## config.mk

```make
export PLATFORM = ihp-sg13g2
export DESIGN_NAME = hex_display_scheduler_flat
export DESIGN_NICKNAME = d
export VERILOG_FILES = /design/src/rtl/seg7_pkg.sv /design/src/rtl/hex_display_scheduler_if.sv /design/src/rtl/seg7_decode.sv /design/src/rtl/hex_display_scheduler.sv /design/src/flat_wrapper.sv
export SDC_FILE = /design/constraint.sdc
export NUM_CORES = 1
export LEC_CHECK = 0
export BUFFER_PORTS_ARGS = -buffer_cell sg13g2_buf_2
export CAP_MARGIN = 20
export CORE_MARGIN = 24
export CORE_UTILIZATION = 57
export DETAILED_ROUTE_END_ITERATION = 8
export GPL_TIMING_DRIVEN = 0
export PLACE_DENSITY = 0.9
export SLEW_MARGIN = 10
export SYNTH_ARGS = -nofsm -noshare
export SYNTH_HDL_FRONTEND = slang
export SYNTH_SLANG_ARGS = --single-unit
```

## constraint.sdc

```tcl
create_clock -name clk -period 1.6 [get_ports clk]
set_input_delay 0.08 -clock clk [delete_from_list [all_inputs] [get_ports clk]]
set_output_delay 0.08 -clock clk [all_outputs]
set_load 0.01 [all_outputs]
```

## src/rtl/seg7_pkg.sv

```systemverilog
// Shared definitions for the HEX display path: active-low segment codes,
// scheduler state encoding, digit-count limits and the nibble decode function.
package seg7_pkg;

  // Largest number of displays a scheduler instance may drive.
  localparam int MAX_DIGITS = 8;
  // Width of the digit index counter, sized for MAX_DIGITS.
  localparam int IDX_W      = 3;

  // Active-low segment patterns, bit0=a ... bit6=g.
  localparam logic [6:0] SEG_0     = 7'h40;
  localparam logic [6:0] SEG_1     = 7'h79;
  localparam logic [6:0] SEG_2     = 7'h24;
  localparam logic [6:0] SEG_3     = 7'h30;
  localparam logic [6:0] SEG_4     = 7'h19;
  localparam logic [6:0] SEG_5     = 7'h12;
  localparam logic [6:0] SEG_6     = 7'h02;
  localparam logic [6:0] SEG_7     = 7'h78;
  localparam logic [6:0] SEG_8     = 7'h00;
  localparam logic [6:0] SEG_9     = 7'h10;
  localparam logic [6:0] SEG_A     = 7'h08;
  localparam logic [6:0] SEG_B     = 7'h03;
  localparam logic [6:0] SEG_C     = 7'h46;
  localparam logic [6:0] SEG_D     = 7'h21;
  localparam logic [6:0] SEG_E     = 7'h06;
  localparam logic [6:0] SEG_F     = 7'h0E;
  localparam logic [6:0] SEG_BLANK = 7'h7F;

  // Scheduler states; encoding is fixed so debug probes can read it directly.
  typedef enum logic [1:0] {
    ST_IDLE   = 2'd0,
    ST_ISSUE  = 2'd1,
    ST_FLUSH  = 2'd2,
    ST_COMMIT = 2'd3
  } state_e;

  // Map a hex nibble onto its active-low seven-segment pattern.
  function automatic logic [6:0] seg7_code(input logic [3:0] nib);
    logic [6:0] code;
    case (nib)
      4'h0:    code = SEG_0;
      4'h1:    code = SEG_1;
      4'h2:    code = SEG_2;
      4'h3:    code = SEG_3;
      4'h4:    code = SEG_4;
      4'h5:    code = SEG_5;
      4'h6:    code = SEG_6;
      4'h7:    code = SEG_7;
      4'h8:    code = SEG_8;
      4'h9:    code = SEG_9;
      4'hA:    code = SEG_A;
      4'hB:    code = SEG_B;
      4'hC:    code = SEG_C;
      4'hD:    code = SEG_D;
      4'hE:    code = SEG_E;
      4'hF:    code = SEG_F;
      default: code = SEG_BLANK;
    endcase
    return code;
  endfunction

endpackage

```

## src/rtl/hex_display_scheduler_if.sv

```systemverilog
// Value-in / segments-out bundle between the datapath and the display scheduler.
// The master side presents values; the slave side is the scheduler.
interface hex_display_scheduler_if #(
  parameter int N_DIGITS = 8
);

  logic                  in_valid;
  logic                  in_ready;
  logic [4*N_DIGITS-1:0] in_value;
  logic                  blank_lz;
  logic                  busy;
  logic                  done;
  logic [7*N_DIGITS-1:0] hex_o;

  modport master (
    output in_valid,
    output in_value,
    output blank_lz,
    input  in_ready,
    input  busy,
    input  done,
    input  hex_o
  );

  modport slave (
    input  in_valid,
    input  in_value,
    input  blank_lz,
    output in_ready,
    output busy,
    output done,
    output hex_o
  );

endinterface

```

## src/rtl/seg7_decode.sv

```systemverilog
// Shared nibble-to-seven-segment decoder with one register stage.
// The output reflects the nibble presented on the previous clock edge.
module seg7_decode
  import seg7_pkg::*;
(
  input  logic       clk,
  input  logic [3:0] nibble_i,
  output logic [6:0] seg_o
);

  logic [6:0] seg_q;

  // Register the decoded pattern; consumers track the one-cycle latency.
  always_ff @(posedge clk) begin
    seg_q <= seg7_code(nibble_i);
  end

  assign seg_o = seg_q;

endmodule

```

## src/rtl/hex_display_scheduler.sv

```systemverilog
// Time-multiplexes one seven-segment decoder across N_DIGITS HEX displays.
// Nibbles are decoded one per cycle into staging registers; all displays are
// then updated in a single cycle so a partially converted value never shows.
module hex_display_scheduler
  import seg7_pkg::*;
#(
  parameter int N_DIGITS = 8
) (
  input  logic                    clk,
  input  logic                    rst_n,
  hex_display_scheduler_if.slave  bus
);

  localparam logic [IDX_W-1:0] LAST_IDX = IDX_W'(N_DIGITS - 1);

  // Scheduler state and captured request.
  state_e                state_q;
  logic [IDX_W-1:0]      idx_q;
  logic [IDX_W-1:0]      idx_d_q;     // index of the nibble now leaving the decoder
  logic                  wb_q;        // decoder output is a valid write-back this cycle
  logic [4*N_DIGITS-1:0] value_q;
  logic                  blank_lz_q;

  // Registered outputs.
  logic                  in_ready_q;
  logic                  busy_q;
  logic                  done_q;
  logic [7*N_DIGITS-1:0] hex_q;

  // Staging registers and their next-state values.
  logic [6:0]            stage_q [N_DIGITS];
  logic [6:0]            stage_d [N_DIGITS];

  // Decoder interface and commit-side combinational values.
  logic [3:0]            nib_s;
  logic [6:0]            dec_s;
  logic [N_DIGITS-1:0]   blank_s;
  logic                  lz_run_s;
  logic [7*N_DIGITS-1:0] hex_d;

  // Select the nibble addressed by the issue index.
  always_comb begin
    nib_s = 4'(value_q >> {idx_q, 2'b00});
  end

  seg7_decode u_decode (
    .clk      (clk),
    .nibble_i (nib_s),
    .seg_o    (dec_s)
  );

  // Route the decoder write-back into the staging slot it belongs to.
  always_comb begin
    for (int i = 0; i < N_DIGITS; i++) begin
      if (wb_q && (idx_d_q == IDX_W'(i))) begin
        stage_d[i] = dec_s;
      end else begin
        stage_d[i] = stage_q[i];
      end
    end
  end

  // Build the leading-zero blank mask from the captured value, scanning down
  // from the most significant nibble; display 0 always stays visible.
  always_comb begin
    lz_run_s = 1'b1;
    blank_s  = '0;
    for (int i = N_DIGITS - 1; i >= 0; i--) begin
      lz_run_s   = lz_run_s & (value_q[4*i +: 4] == 4'h0);
      blank_s[i] = blank_lz_q & lz_run_s & (i != 0);
    end
  end

  // Assemble the committed display word from the staging values that will be
  // present after this edge, so the final write-back and commit coincide.
  always_comb begin
    hex_d = {N_DIGITS{SEG_BLANK}};
    for (int i = 0; i < N_DIGITS; i++) begin
      if (blank_s[i]) begin
        hex_d[7*i +: 7] = SEG_BLANK;
      end else begin
        hex_d[7*i +: 7] = stage_d[i];
      end
    end
  end

  // Staging register bank, cleared to blank on reset.
  always_ff @(posedge clk or negedge rst_n) begin
    if (!rst_n) begin
      for (int i = 0; i < N_DIGITS; i++) begin
        stage_q[i] <= SEG_BLANK;
      end
    end else begin
      for (int i = 0; i < N_DIGITS; i++) begin
        stage_q[i] <= stage_d[i];
      end
    end
  end

  // Scheduler FSM: issue sequencing, write-back tracking and registered outputs.
  always_ff @(posedge clk or negedge rst_n) begin
    if (!rst_n) begin
      state_q    <= ST_IDLE;
      idx_q      <= '0;
      idx_d_q    <= '0;
      wb_q       <= 1'b0;
      value_q    <= '0;
      blank_lz_q <= 1'b0;
      in_ready_q <= 1'b1;
      busy_q     <= 1'b0;
      done_q     <= 1'b0;
      hex_q      <= {N_DIGITS{SEG_BLANK}};
    end else begin
      case (state_q)
        ST_IDLE: begin
          wb_q   <= 1'b0;
          done_q <= 1'b0;
          if (bus.in_valid && in_ready_q) begin
            value_q    <= bus.in_value;
            blank_lz_q <= bus.blank_lz;
            idx_q      <= '0;
            in_ready_q <= 1'b0;
            busy_q     <= 1'b1;
            state_q    <= ST_ISSUE;
          end else begin
            in_ready_q <= 1'b1;
            busy_q     <= 1'b0;
          end
        end
        ST_ISSUE: begin
          idx_d_q <= idx_q;
          wb_q    <= 1'b1;
          if (idx_q == LAST_IDX) begin
            state_q <= ST_FLUSH;
          end else begin
            idx_q <= idx_q + IDX_W'(1);
          end
        end
        ST_FLUSH: begin
          // Last write-back lands this edge; hex_d already includes it.
          wb_q    <= 1'b0;
          hex_q   <= hex_d;
          done_q  <= 1'b1;
          state_q <= ST_COMMIT;
        end
        ST_COMMIT: begin
          done_q     <= 1'b0;
          busy_q     <= 1'b0;
          in_ready_q <= 1'b1;
          state_q    <= ST_IDLE;
        end
        default: begin
          wb_q       <= 1'b0;
          done_q     <= 1'b0;
          busy_q     <= 1'b0;
          in_ready_q <= 1'b1;
          state_q    <= ST_IDLE;
        end
      endcase
    end
  end

  assign bus.in_ready = in_ready_q;
  assign bus.busy     = busy_q;
  assign bus.done     = done_q;
  assign bus.hex_o    = hex_q;

endmodule
```

## src/flat_wrapper.sv

```systemverilog
// flat-port wrapper written by rule: the top's interface ports become plain ports
module hex_display_scheduler_flat import seg7_pkg::*;
#(
  parameter int N_DIGITS = 8
)
  (clk, rst_n, bus_in_valid, bus_in_value, bus_blank_lz, bus_in_ready, bus_busy, bus_done, bus_hex_o);
  hex_display_scheduler_if #(.N_DIGITS(N_DIGITS)) bus_i ();
  input  logic clk;
  input  logic rst_n;
  input wire logic [$bits(bus_i.in_valid)-1:0] bus_in_valid;
  input wire logic [$bits(bus_i.in_value)-1:0] bus_in_value;
  input wire logic [$bits(bus_i.blank_lz)-1:0] bus_blank_lz;
  output wire logic [$bits(bus_i.in_ready)-1:0] bus_in_ready;
  output wire logic [$bits(bus_i.busy)-1:0] bus_busy;
  output wire logic [$bits(bus_i.done)-1:0] bus_done;
  output wire logic [$bits(bus_i.hex_o)-1:0] bus_hex_o;
  assign bus_i.in_valid = bus_in_valid;
  assign bus_i.in_value = bus_in_value;
  assign bus_i.blank_lz = bus_blank_lz;
  assign bus_in_ready = bus_i.in_ready;
  assign bus_busy = bus_i.busy;
  assign bus_done = bus_i.done;
  assign bus_hex_o = bus_i.hex_o;
  hex_display_scheduler #(.N_DIGITS(N_DIGITS)) u_core (.clk(clk), .rst_n(rst_n), .bus(bus_i));
endmodule
```

-- Yosys cells after proc, flatten, opt, wreduce, memory -nomap -nowiden
Memories as Yosys holds them, arrays and structs flattened. A register that Yosys moved wholly into a read port is not among the register bits.
Index checks and enable logic that the tools add are counted.
- $add $sub $neg: 1
- equal/unequal tests: 14
- shift-type cells: 1
- mux-type cells: 27
- bitwise logic cells: 13
- reduce and logical (&&, ||, !) cells: 27
- operators with widths (kind ; count):
    $mux 7 ; 15
    $shr 32x5->4 ; 1
    $logic_not 4->1 ; 7
    $eq 3x3->1 const B ; 5
    $and 1x1->1 ; 13
    $logic_and 1x1->1 ; 9
    $pmux 1 s2 ; 4
    $pmux 2 s4 ; 1
    $reduce_bool 2->1 ; 4
    $eq 3x2->1 const B ; 2
    $mux 3 ; 2
    $pmux 3 s2 ; 1
    $eq 2x2->1 const B ; 2
    $mux 2 ; 2
    $ne 2x1->1 const B ; 2
    $reduce_and 2->1 ; 2
    $reduce_or 2->1 ; 2
    $add 3x1->3 const B ; 1
    $eq 3x1->1 const B ; 1
    $logic_not 3->1 ; 1
    $reduce_and 3->1 ; 1
    $eq 2x1->1 const B ; 1
    $logic_not 2->1 ; 1
    $mux 1 ; 2
    $ne 2x2->1 const B ; 1
- register bits after elaboration: 157
- ROM bits: 112
- bits of input ports: 36
- output and inout bits: 59
- logic and storage cells: 102
- memories: 1
- memories (memory ; depth ; bits a word ; read ports ; clocked after Yosys merged registers in ; wr ports ; RTL line ; source):
    (name not given) ; 16 ; 7 ; 1 ; 1 ; 0 ; seg7_pkg.sv:40 ; case (nib)

-- Longest topological paths before layout
Gate-level depths: netlist (run 1).
- depth in word-level cells: 9
- mapped depth: 8
- gate-level depth less buffers: 5

-- Cells and area by module
Synthesis (run 1) repeated with hierarchy kept, for this count alone.
- cell total of the unflattened synthesis: 741
- area total of the unflattened synthesis: 13693.1 um2
- modules (own cells, without submodules) (module ; instances ; cells each ; area each (um2) ; seq. area each (um2)):
    hex_display_scheduler ; 1 ; 702 ; 13016.4 ; 7691.2
    seg7_decode ; 1 ; 39 ; 676.7 ; 342.9

-- Worst setup path after synthesis (run 1)
Ideal clock, no wire load.
- path kind: reg-to-reg
- start: reg u_core.value_q[31]
- end: reg u_core.hex_q[10] (netlist: u_core.bus.hex_o[10])
- library setup time: 121 ps
- arrival time: 1005 ps
- required time: 1479 ps
- setup slack: 474 ps
- stages on the path, launching flop included: 8
- buffers on the path: 2
- period minus slack after synthesis: 1126 ps
- path through: dfrbpq_1 > nor4_2 > nand4_1 > or3_1 > buf_4 > nor2b_2 > buf_8 > o21ai_1
- word-level cells in the longest chain between the ends: 9
- RTL lines (what ; RTL line ; source):
    from (decl) ; hex_display_scheduler.sv:21 ; logic [4*N_DIGITS-1:0] value_q;
    from (signal assigned) ; hex_display_scheduler.sv:119 ; value_q <= bus.in_value;
    $logic_not 4->1 ; hex_display_scheduler.sv:69 ; lz_run_s = lz_run_s & (value_q[4*i +: 4] == 4'h0);
    $and 1x1->1 (6 in series) ; hex_display_scheduler.sv:69 ;
    $and 1x1->1 ; hex_display_scheduler.sv:70 ; blank_s[i] = blank_lz_q & lz_run_s & (i != 0);
    $mux 7 ; hex_display_scheduler.sv:79 ; if (blank_s[i]) begin
    to (signal assigned) ; hex_display_scheduler.sv:112 ; hex_q <= {N_DIGITS{SEG_BLANK}};
    to (decl) ; hex_display_scheduler.sv:28 ; logic [7*N_DIGITS-1:0] hex_q;
Every way passes these cells.
A chain may end at the register's enable or synchronous reset.

-- Final worst setup path (run 1)
- start: reg u_core.idx_q[2]
- end: reg u_core.u_decode.seg_q[5] (netlist: u_core.u_decode.seg_o[5])
- word-level cells in the longest chain between the ends: 1
- RTL lines (what ; RTL line ; source):
    from (decl) ; hex_display_scheduler.sv:18 ; logic [IDX_W-1:0] idx_q;
    from (signal assigned) ; hex_display_scheduler.sv:136 ; idx_q <= idx_q + IDX_W'(1);
    $shr 32x5->4 ; hex_display_scheduler.sv:43 ; nib_s = 4'(value_q >> {idx_q, 2'b00});
    to (decl) ; seg7_decode.sv:11 ; logic [6:0] seg_q;
Every way passes these cells.

==> results of run 1 <==
[cell usage in the layout, fill, tap and decap left out, drive strengths merged]
master / count
buf: 247
dfrbpq: 164
inv: 93
nand2: 92
o21ai: 81
mux2: 59
nor2: 33
dlygate4sd3: 33
nor2b: 31
nand3: 17
nand2b: 14
a21o: 9
mux4: 8
tiehi: 7
nor4: 6
nand4: 4
and2: 4
a22oi: 3
a21oi: 2
xnor2: 1
or4: 1
or3: 1
[layer usage]
metal	GRT usage (%)	vias up
Metal4	1.23	12
Metal3	14.3	340
Metal2	26.8	2724
Metal1	-	2769
Metal5	0	-
[timing repair]
action                     CTS  global route
pin swaps                    0             0
hold buffers                33             0
setup endpoints to repair    7            28
setup buffers                0             0
hold endpoints to repair    33             0
gates resized for setup      2            10
[flip-flops by register name, summed over array words and instances (netlist names), 2 cells and up]
name and flops:
u_core.bus.hex_o 56, u_core.idx_d_q 3, u_core.idx_q 3, u_core.stage_q 56, u_core.state_q 2, u_core.u_decode.seg_o 7
u_core.value_q 32
[power groups by stage]
stage          logic [mW]  clock network (mW)  registers, mW
5_1_grt              5.39                4.55           9.00
3_5_place_dp         4.60                   0           8.88
6_report             4.97                4.39           8.89
2_1_floorplan        3.16                   0           8.66
4_1_cts              4.87                4.37           8.89
3_3_place_gp         4.27                   0           8.85
[synthesized netlist by cell type]
cell type / instances
buf_2: 11
mux2_1: 59
nand3_1: 17
xnor2_1: 1
nand2b_1: 14
mux4_1: 8
a21oi_1: 2
and2_1: 4
buf_8: 3
o21ai_1: 81
or3_1: 1
nand4_1: 4
nand2_1: 92
buf_4: 3
nor2_1: 33
or4_1: 1
nor4_1: 4
buf_1: 33
tiehi: 1
inv_1: 89
dfrbpq_1: 164
nor2b_1: 30
a21o_1: 9
nor2b_2: 1
nor4_2: 2
a22oi_1: 3
[metrics by stage]
step | instances | power, mW | area [um^2]
floorplan | 676 | 11.8 | 13000
global placement | 770 | 13.1 | 13800
detailed placement | 824 | 13.5 | 14200
CTS | 910 | 18.1 | 16300
global route | 910 | 18.9 | 16300
finish | 910 | 18.2 | 16300
[final cells by class]
class | count | area share, %
inverters | 89 | 2.97
clock inverters | 4 | 0.133
tie cells | 7 | 0.311
repair buffers | 181 | 11.1
flip-flops and latches | 164 | 49.2
plain buffers | 50 | 2.78
clock buffers | 49 | 9.22
multi-input cells | 366 | 24.3
[logic make-up after synthesis]
kind of cell              Yosys count  share of synthesized area (%)
xor gates and xnor gates            1                          0.112
muxes                              67                           10.6
other                               1                         0.0561
buffers and inverters             139                           7.25
AOI/OAI and AO/OA                  95                           6.96
DFF                               164                           62.1
and+or+nand+nor                   203                           12.9
[worst paths after layout]
path / start / endpoint / slack [ns] / cells after the start
worst max-delay path: u_core.idx_q[2] / u_core.u_decode.seg_o[5] / 0.09 / 9
worst min-delay path: bus_in_valid / u_core.state_q[0] / 0.05 / 4
worst max register to register: u_core.idx_q[2] / u_core.u_decode.seg_o[5] / 0.09 / 9
worst min register to register: u_core.bus.hex_o[47] / u_core.bus.hex_o[47] / 0.28 / 2
max in group asynchronous: rst_n / u_core.value_q[11] / 0.83 / 5
min in group asynchronous: rst_n / u_core.stage_q[36] / 0.23 / 3
[critical path: cells and delay by family, from the launching register on]
family / cells / cell delay (ns)
buffers and inverters: 4 / 0.51
AOI/OAI and AO/OA: 2 / 0.16
and+or+nand+nor: 1 / 0.16
DFF: 1 / 0.25
muxes: 2 / 0.28
==> flow_metrics.env, run 1 <==
export IMPL_avgSynthCellArea_um2=19.3
export IMPL_grt_pass1_vias=5775
export IMPL_area_delta_synth_final_pct=26.2
export IMPL_cp_end_kind="flip-flop"
export IMPL_clkPwrFrac_pct=24.0
export IMPL_diodes=0
export IMPL_critPathSlowestCell="dfrbpq_1"
export IMPL_hold_viol_final=0
export IMPL_layout_drive_gt1_share_pct=19.0
export IMPL_maxSlewViolCount=0
export IMPL_num_rows=39
export IMPL_ys_seq_elements=164
export IMPL_netlist_area_mm2=0.0129
export IMPL_synthTopCellsByArea="dfrbpq_1 (62%), mux2_1 (8.3%), o21ai_1 (5.7%)"
export IMPL_top_layer="Metal5"
export IMPL_path_clk_slew_ns=0.03
export IMPL_route_metal3_wl_um=12200
export IMPL_ant_nets=0
export IMPL_ir_worst_vdd_v=0.00953
export IMPL_drtPass1Iterations=5
export IMPL_drv_cap=0
export IMPL_rsz0062_at_grt="no"
export IMPL_comb_power_share_pct=27.2
export IMPL_place_hpwl_um=18700
export IMPL_syn_inst=670
export IMPL_start_util_pct=58.4
export IMPL_crit_type="flip-flop to flip-flop"
export IMPL_grt_max_degree=17
export IMPL_critical_path_max_stage_delay_ns=0.25
export IMPL_cts_buffer_depth=3
export IMPL_status="finished, violations left"
export IMPL_multi_input_comb_area_mm2=0.00396
export IMPL_netSwitchingPower_mw=4.74
export IMPL_cp_common_cell="buf_2"
export IMPL_leakage_nw=526
export IMPL_dp_slack_ns=-0.0216
export IMPL_clock_skew_ns=0.0107
export IMPL_setup_viol=0
export IMPL_hp_class="input pin to flip-flop"
export IMPL_drc=0
export IMPL_hold_slack_ns=0.0524
export IMPL_wire_per_inst_um=33.2
export IMPL_fin_setup_tns_ns=0
export IMPL_fmax_ghz=0.663
export IMPL_cts_sinks=164
export IMPL_wl_metal2_um=15500
export IMPL_post_route_min_period_ns=1.51
export IMPL_arrival_ns=1.73
export IMPL_cts_tree="done"
export IMPL_dr_first_iter_drc_count=418
export IMPL_cp_max_fo=8
export IMPL_fill_cells=800
export IMPL_wl_um=30200
export IMPL_power_density_mw_per_mm2=1120
export IMPL_die_width_um=199
export IMPL_violations="fanout limit"
export IMPL_internal_power_mw=13.5
export IMPL_yosys_area_top_type="dfrbpq_1"
export IMPL_final_util_pct=73.7
export IMPL_vias_per_cell=6.42
export IMPL_synthDistinctLibCells=26
export IMPL_crit_chain="buf_2, buf_2, mux4_1, mux2_1, buf_2, buf_1, nor2b_1, a21oi_1, o21ai_1"
export IMPL_synth_sequential_area_ratio_pct=62.1
export IMPL_ios=95
export IMPL_grt_pass1_wl_um=44800
export IMPL_regArea_mm2=0.00803
export IMPL_routabilityCongestion=0.539
export IMPL_grt_overflow=0
export IMPL_wl_metal4_um=2390
export IMPL_critPathLaunchType="flip-flop"
export IMPL_nets=944
export IMPL_crit_required_ns=1.83
export IMPL_seq_power_share_pct=48.7
export IMPL_drv_fanout=1
export IMPL_synth_top_cell_area_share_pct=62.1
export IMPL_tightest_slew_ns=0.371
export IMPL_relSlewSlack_pct=85.2
export IMPL_clk_latency_ns=0.37
export IMPL_root_buffer="buf_8"
export IMPL_yosysWarnings=1
export IMPL_cts_made_buffers=49
export IMPL_taps=0
export IMPL_route_vias_total=5845
export IMPL_core_area_mm2=0.0221
export IMPL_finalWorstSetupSlack_ns=0.0909
export IMPL_portBuffers=94
export IMPL_die_y_um=199
export IMPL_htreeDepth=5
export IMPL_period_share_pct=94.3
export IMPL_track_usage_pct=10.2
export IMPL_p_sw_share_pct=26.0
export IMPL_dieArea_mm2=0.0395
export IMPL_antenna_found_initial=0
No activity file was read; power rests on OpenSTA's default activity.
==> run 2: changes to the inputs <==
--- a/config.mk
+++ b/config.mk
@@ -8,10 +8,11 @@
 export BUFFER_PORTS_ARGS = -buffer_cell sg13g2_buf_2
 export CAP_MARGIN = 20
 export CORE_MARGIN = 24
-export CORE_UTILIZATION = 57
+export CORE_UTILIZATION = 63
+export CTS_BUF_LIST = sg13g2_buf_2
 export DETAILED_ROUTE_END_ITERATION = 8
 export GPL_TIMING_DRIVEN = 0
-export PLACE_DENSITY = 0.9
+export PLACE_DENSITY = 0.95
 export SLEW_MARGIN = 10
 export SYNTH_ARGS = -nofsm -noshare
 export SYNTH_HDL_FRONTEND = slang
==> constraint.sdc (replaced) <==
create_clock -name clk -period 1.8 [get_ports clk]
set_input_delay 0.09 -clock clk [delete_from_list [all_inputs] [get_ports clk]]
set_output_delay 0.09 -clock clk [all_outputs]
set_load 0.01 [all_outputs]
==> run 2 against run 1 <==
Effect of this change: global-route usage decreased by 0.22 points; the run still ends with fanout limit unresolved; sequential power decreased by 12%; largest power group unchanged; worst hold slack better by 0.16 ns.
==> flow_metrics.env, run 2 (synthesized netlist as in run 1, its figures left out) <==
export IMPL_crit_type="flip-flop to flip-flop"
export IMPL_regArea_mm2=0.00803
export IMPL_place_area_mm2=0.0142
export IMPL_dr_first_iter_drc_count=414
export IMPL_dieArea_mm2=0.0366
export IMPL_final_common_cell="dfrbpq_1"
export IMPL_leakage_nw=421
export IMPL_wl_metal2_um=14500
export IMPL_grt_max_degree=17
export IMPL_htreeDepth=5
export IMPL_drtPass1Iterations=5
export IMPL_hp_class="input pin to async pin"
export IMPL_layout_drive_gt1_share_pct=17.9
export IMPL_nets=945
export IMPL_fmax_ghz=0.592
export IMPL_path_clk_slew_ns=0.06
export IMPL_area_delta_synth_final_pct=17.9
export IMPL_grt_pass1_wl_um=41500
export IMPL_rsz0062_at_grt="no"
export IMPL_maxSlewViolCount=0
export IMPL_place_hpwl_um=19900
export IMPL_period_share_pct=93.9
export IMPL_critical_path_max_stage_delay_ns=0.31
export IMPL_fill_cells=726
export IMPL_dp_slack_ns=0.172
export IMPL_critPathLaunchType="flip-flop"
export IMPL_wl_um=27400
export IMPL_setup_viol=0
export IMPL_fin_setup_tns_ns=0
export IMPL_drv_cap=0
export IMPL_wire_per_inst_um=30.0
export IMPL_hold_viol_final=0
export IMPL_route_vias_total=5698
export IMPL_busiest_layer="Metal2"
export IMPL_grt_overflow=0
export IMPL_ant_nets=0
export IMPL_drv_fanout=1
export IMPL_cts_tree="done"
export IMPL_drc=0
export IMPL_antenna_found_initial=0
export IMPL_root_buffer="buf_2"
export IMPL_cts_made_buffers=49
export IMPL_use_metal4_pct=0.869
export IMPL_routabilityCongestion=0.542
export IMPL_start_util_pct=64.7
export IMPL_use_metal3_pct=14.4
export IMPL_stdcell_area_mm2=0.0152
export IMPL_cts_sinks=164
export IMPL_finalWorstSetupSlack_ns=0.110
export IMPL_critPathSlowestCell="mux4_1"
export IMPL_status="finished, violations left"
export IMPL_num_rows=37
export IMPL_crit_chain="buf_8, buf_8, buf_1, mux4_1, mux2_1, buf_2, buf_1, and2_1, o21ai_1, nand2_1"
export IMPL_post_route_min_period_ns=1.69
export IMPL_relSlewSlack_pct=88.7
export IMPL_diodes=0
export IMPL_use_metal2_pct=26.1
export IMPL_die_y_um=191
export IMPL_clk_latency_ns=0.43
export IMPL_violations="fanout limit"
export IMPL_core_area_mm2=0.0200
export IMPL_taps=0
export IMPL_ios=95
export IMPL_arrival_ns=1.98
export IMPL_cp_end_kind="flip-flop"
export IMPL_final_cell_mix="dfrbpq_1 (164), buf_2 (154), inv_1 (93)"
export IMPL_hold_slack_ns=0.215
export IMPL_crit_required_ns=2.09
export IMPL_crit_buf_inv=5
export IMPL_multi_input_comb_area_mm2=0.00396
export IMPL_route_metal3_wl_um=11300
export IMPL_power_density_mw_per_mm2=885
export IMPL_portBuffers=94
export IMPL_cts_buffer_depth=3
export IMPL_ir_worst_vdd_v=0.0125
export IMPL_vias_per_cell=6.25
export IMPL_grt_pass1_vias=5744
export IMPL_path_delay_family="buffers and inverters"
export IMPL_track_usage_pct=9.98
export IMPL_die_width_um=191
export IMPL_wl_metal4_um=1530
export IMPL_clock_skew_ns=0.0305
export IMPL_cp_max_fo=8
export IMPL_tightest_slew_ns=0.284
-- run 2: layout make-up --
class | count | share of cell area, %
Sequential cell | 164 | 52.7
Multi-Input combinational cell | 366 | 26.0
Timing Repair Buffer | 182 | 11.8
Inverter | 89 | 3.18
Buffer | 50 | 2.98
Clock buffer | 49 | 2.92
Tie cell | 7 | 0.333
Clock inverter | 4 | 0.143
-- run 2: worst paths after layout --
check                           cells past startpoint                  from                       end  slack (ns)
worst min register to register                      2  u_core.bus.hex_o[28]      u_core.bus.hex_o[28]        0.29
max in group asynchronous                           7                 rst_n        u_core.value_q[31]        0.69
worst min-delay path                                3                 rst_n        u_core.stage_q[32]        0.21
worst max-delay path                               10       u_core.idx_q[0]  u_core.u_decode.seg_o[1]        0.11
worst max register to register                     10       u_core.idx_q[0]  u_core.u_decode.seg_o[1]        0.11
min in group clk                                    3      bus_in_value[19]        u_core.value_q[19]        0.23
-- run 2: what timing repair did --
action	CTS	global route
setup buffers	0	0
hold buffers	34	0
gates resized for setup	0	0
endpoints found under the hold margin	34	0
-- run 2: worst register-to-register path: stages (launching register included) --
cell	delay [ns]
dfrbpq_1	0.21
buf_8	0.10
buf_8	0.07
buf_1	0.24
mux4_1	0.31
mux2_1	0.13
buf_2	0.09
buf_1	0.13
and2_1	0.13
o21ai_1	0.10
nand2_1	0.06
-- run 2: stage by stage --
stage | power, mW | utilization, % | cells
CTS | 13.4 | 76.2 | 910
finish | 13.5 | 76.2 | 911
floorplan | 10.5 | - | 676
global route | 14.1 | 76.2 | 911
global placement | 11.6 | 69.1 | 770
detailed placement | 12.0 | 71.1 | 823
-- run 2: per-layer routing --
layer	vias to the layer above	share of wire, %
Metal5	-	0.062
Metal2	2688	53
Metal1	2766	-
Metal3	239	41
Metal4	5	5.6
-- run 2: where the power goes --
part | switching (mW) | internal [mW] | total (mW)
Combinational | 2.28 | 2.00 | 4.27
Clock | 0.857 | 0.543 | 1.40
Sequential | 0.538 | 7.29 | 7.82
==> run 3: changes to the inputs <==
--- a/config.mk
+++ b/config.mk
@@ -8,11 +8,11 @@
 export BUFFER_PORTS_ARGS = -buffer_cell sg13g2_buf_2
 export CAP_MARGIN = 20
 export CORE_MARGIN = 24
-export CORE_UTILIZATION = 63
+export CORE_UTILIZATION = 40
 export CTS_BUF_LIST = sg13g2_buf_2
 export DETAILED_ROUTE_END_ITERATION = 8
 export GPL_TIMING_DRIVEN = 0
-export PLACE_DENSITY = 0.95
+export PLACE_DENSITY = 0.68
 export SLEW_MARGIN = 10
 export SYNTH_ARGS = -nofsm -noshare
 export SYNTH_HDL_FRONTEND = slang
==> run 3 against run 2 <==
Effect of this change: the flow still finishes with violations (fanout limit); largest power group unchanged; sequential power fell by 0.8%; clock skew is 0.0050 ns lower; global-route usage shrank 3.4 points.
==> flow_metrics.env, run 3 (synthesized netlist as in run 1, its figures left out) <==
export IMPL_status="finished, violations left"
export IMPL_violations="fanout limit"
export IMPL_finalWorstSetupSlack_ns=0.130
export IMPL_crit_chain="buf_8, buf_8, buf_1, mux4_1, mux2_1, buf_2, buf_1, and2_1, o21ai_1, nand2_1"
export IMPL_num_rows=46
export IMPL_route_vias_total=5114
export IMPL_ant_nets=0
export IMPL_post_route_min_period_ns=1.67
export IMPL_r2r_cells=10
export IMPL_root_buffer="buf_2"
export IMPL_routabilityCongestion=0.512
export IMPL_crit_required_ns=2.10
export IMPL_drtPass1Iterations=4
export IMPL_stdcell_area_mm2=0.0153
export IMPL_fill_cells=1791
export IMPL_multi_input_comb_area_mm2=0.00396
export IMPL_rr_endpoint="u_core.u_decode.seg_o[1]"
export IMPL_setup_viol=0
export IMPL_hp_class="input pin to flip-flop"
export IMPL_place_hpwl_um=18700
export IMPL_wl_um=25300
export IMPL_hold_viol_final=0
export IMPL_critPathSlowestCell="mux4_1"
export IMPL_drc=0
export IMPL_p_total_mw=13.3
export IMPL_core_area_mm2=0.0312
export IMPL_seq_power_share_pct=58.5
export IMPL_taps=0
export IMPL_die_width_um=228
export IMPL_diodes=0
export IMPL_critical_path_max_stage_delay_ns=0.31
export IMPL_dp_slack_ns=0.131
export IMPL_power_density_mw_per_mm2=869
export IMPL_period_share_pct=92.8
export IMPL_grt_overflow=0
export IMPL_vias_per_cell=5.61
export IMPL_ir_worst_vdd_v=0.0135
export IMPL_crit_buf_inv=5
export IMPL_maxSlewViolCount=0
export IMPL_crit_path_end="u_core.u_decode.seg_o[1]"
export IMPL_crit_type="flip-flop to flip-flop"
export IMPL_antenna_found_initial=0
export IMPL_relSlewSlack_pct=87.6
export IMPL_r2r_start="u_core.idx_q[0]"
export IMPL_rsz0062_at_grt="no"
export IMPL_cp_end_kind="flip-flop"
export IMPL_start_util_pct=41.4
export IMPL_p_sw_share_pct=25.9
export IMPL_cts_buffer_depth=3
export IMPL_drv_fanout=1
export IMPL_final_cell_mix="dfrbpq_1 (164), buf_2 (154), inv_1 (93)"
export IMPL_nets=946
export IMPL_final_util_pct=48.9
export IMPL_portBuffers=94
export IMPL_grt_pass1_wl_um=38800
export IMPL_cts_tree="done"
export IMPL_track_usage_pct=6.62
export IMPL_cts_setup_buffers=0
export IMPL_regArea_mm2=0.00803
export IMPL_layout_drive_gt1_share_pct=17.9
export IMPL_cp_max_fo=8
export IMPL_die_y_um=228
export IMPL_wire_per_inst_um=27.8
export IMPL_cts_made_buffers=49
export IMPL_dr_first_iter_drc_count=144
export IMPL_arrival_ns=1.97
export IMPL_setup_worst_path_start="u_core.idx_q[0]"
export IMPL_hold_slack_ns=0.200
export IMPL_critPathLaunchType="flip-flop"
export IMPL_place_area_mm2=0.0142
export IMPL_path_clk_slew_ns=0.06
export IMPL_htreeDepth=5
export IMPL_path_depth=10
export IMPL_final_common_cell="dfrbpq_1"
export IMPL_grt_max_degree=17
export IMPL_area_delta_synth_final_pct=18.0
export IMPL_reg2reg_slack_ns=0.13
export IMPL_tightest_slew_ns=0.312
export IMPL_clkPwrFrac_pct=10.4
export IMPL_comb_power_share_pct=31.0
export IMPL_ios=95
export IMPL_drv_cap=0
export IMPL_grt_pass1_vias=5623
export IMPL_cts_sinks=164
export IMPL_internal_power_mw=9.83
export IMPL_fmax_ghz=0.599
export IMPL_path_delay_family="buffers and inverters"
export IMPL_dieArea_mm2=0.0519
export IMPL_clk_latency_ns=0.44
export IMPL_leakage_nw=1080
export IMPL_clock_skew_ns=0.0255
export IMPL_netSwitchingPower_mw=3.43
-- run 3: cell count changes in the layout (fill, tap and decap cells not counted) --
cell,delta
dlygate4sd3_1,+1
-- run 3: stage by stage --
stage          TNS (ns)  cells
6_report              0    912
3_3_place_gp     -64.68    770
5_1_grt               0    912
4_1_cts               0    911
2_1_floorplan         0    676
3_5_place_dp          0    824
-- run 3: metal layers --
metal / routed length [um] / track usage (%) / up-vias / share of wire [%]
Metal2: 12600 / 15.1 / 2295 / 50
Metal5: 5 / 0 / - / 0.020
Metal4: 424 / 0 / 2 / 1.7
Metal1: - / - / 2756 / -
Metal3: 12300 / 11.7 / 61 / 48
-- run 3: timing repair --
action	CTS	global route
hold buffers	34	1
hold endpoints to repair	34	1
resized for setup	0	0
-- run 3: worst register-to-register path, delay by kind of cell, from the launching register on --
family                 cells  stage delay, ns
AO/OA/AOI/OAI              1            0.10
buffers and inverters      5            0.62
flip-flops                 1            0.20
multiplexers               2            0.43
AND/OR/NAND/NOR            2            0.19
-- run 3: power groups by stage --
stage                     clock network, mW  logic (mW)  registers [mW]
after CTS                              1.39        4.18            7.77
after detailed placement                  0        4.10            7.86
after global placement                    0        3.91            7.86
final                                  1.38        4.11            7.76
after global routing                   1.55        4.59            7.87
after floorplan                           0        2.81            7.70
-- run 3: cell type report --
type / count / area share [%]
sequential: 164 / 52.6
tie: 7 / 0.333
inverter: 89 / 3.17
clock inverter: 4 / 0.143
clock buffer: 49 / 2.91
timing repair buffer: 183 / 11.9
buffer: 50 / 2.97
multi-input combinational: 366 / 25.9
-- run 3: how the worst min path moves through the flow --
stage	slack [ns]	to	cells past startpoint	start
after global placement	0.27	u_core.bus.hex_o[28]	2	u_core.bus.hex_o[28]
after global routing	0.13	u_core.value_q[19]	3	bus_in_value[19]
after CTS	0.03	u_core.state_q[1]	2	rst_n
after floorplan	0.19	u_core.blank_lz_q	0	rst_n
final	0.20	u_core.value_q[19]	3	bus_in_value[19]
after detailed placement	0.28	u_core.bus.hex_o[30]	2	u_core.bus.hex_o[30]
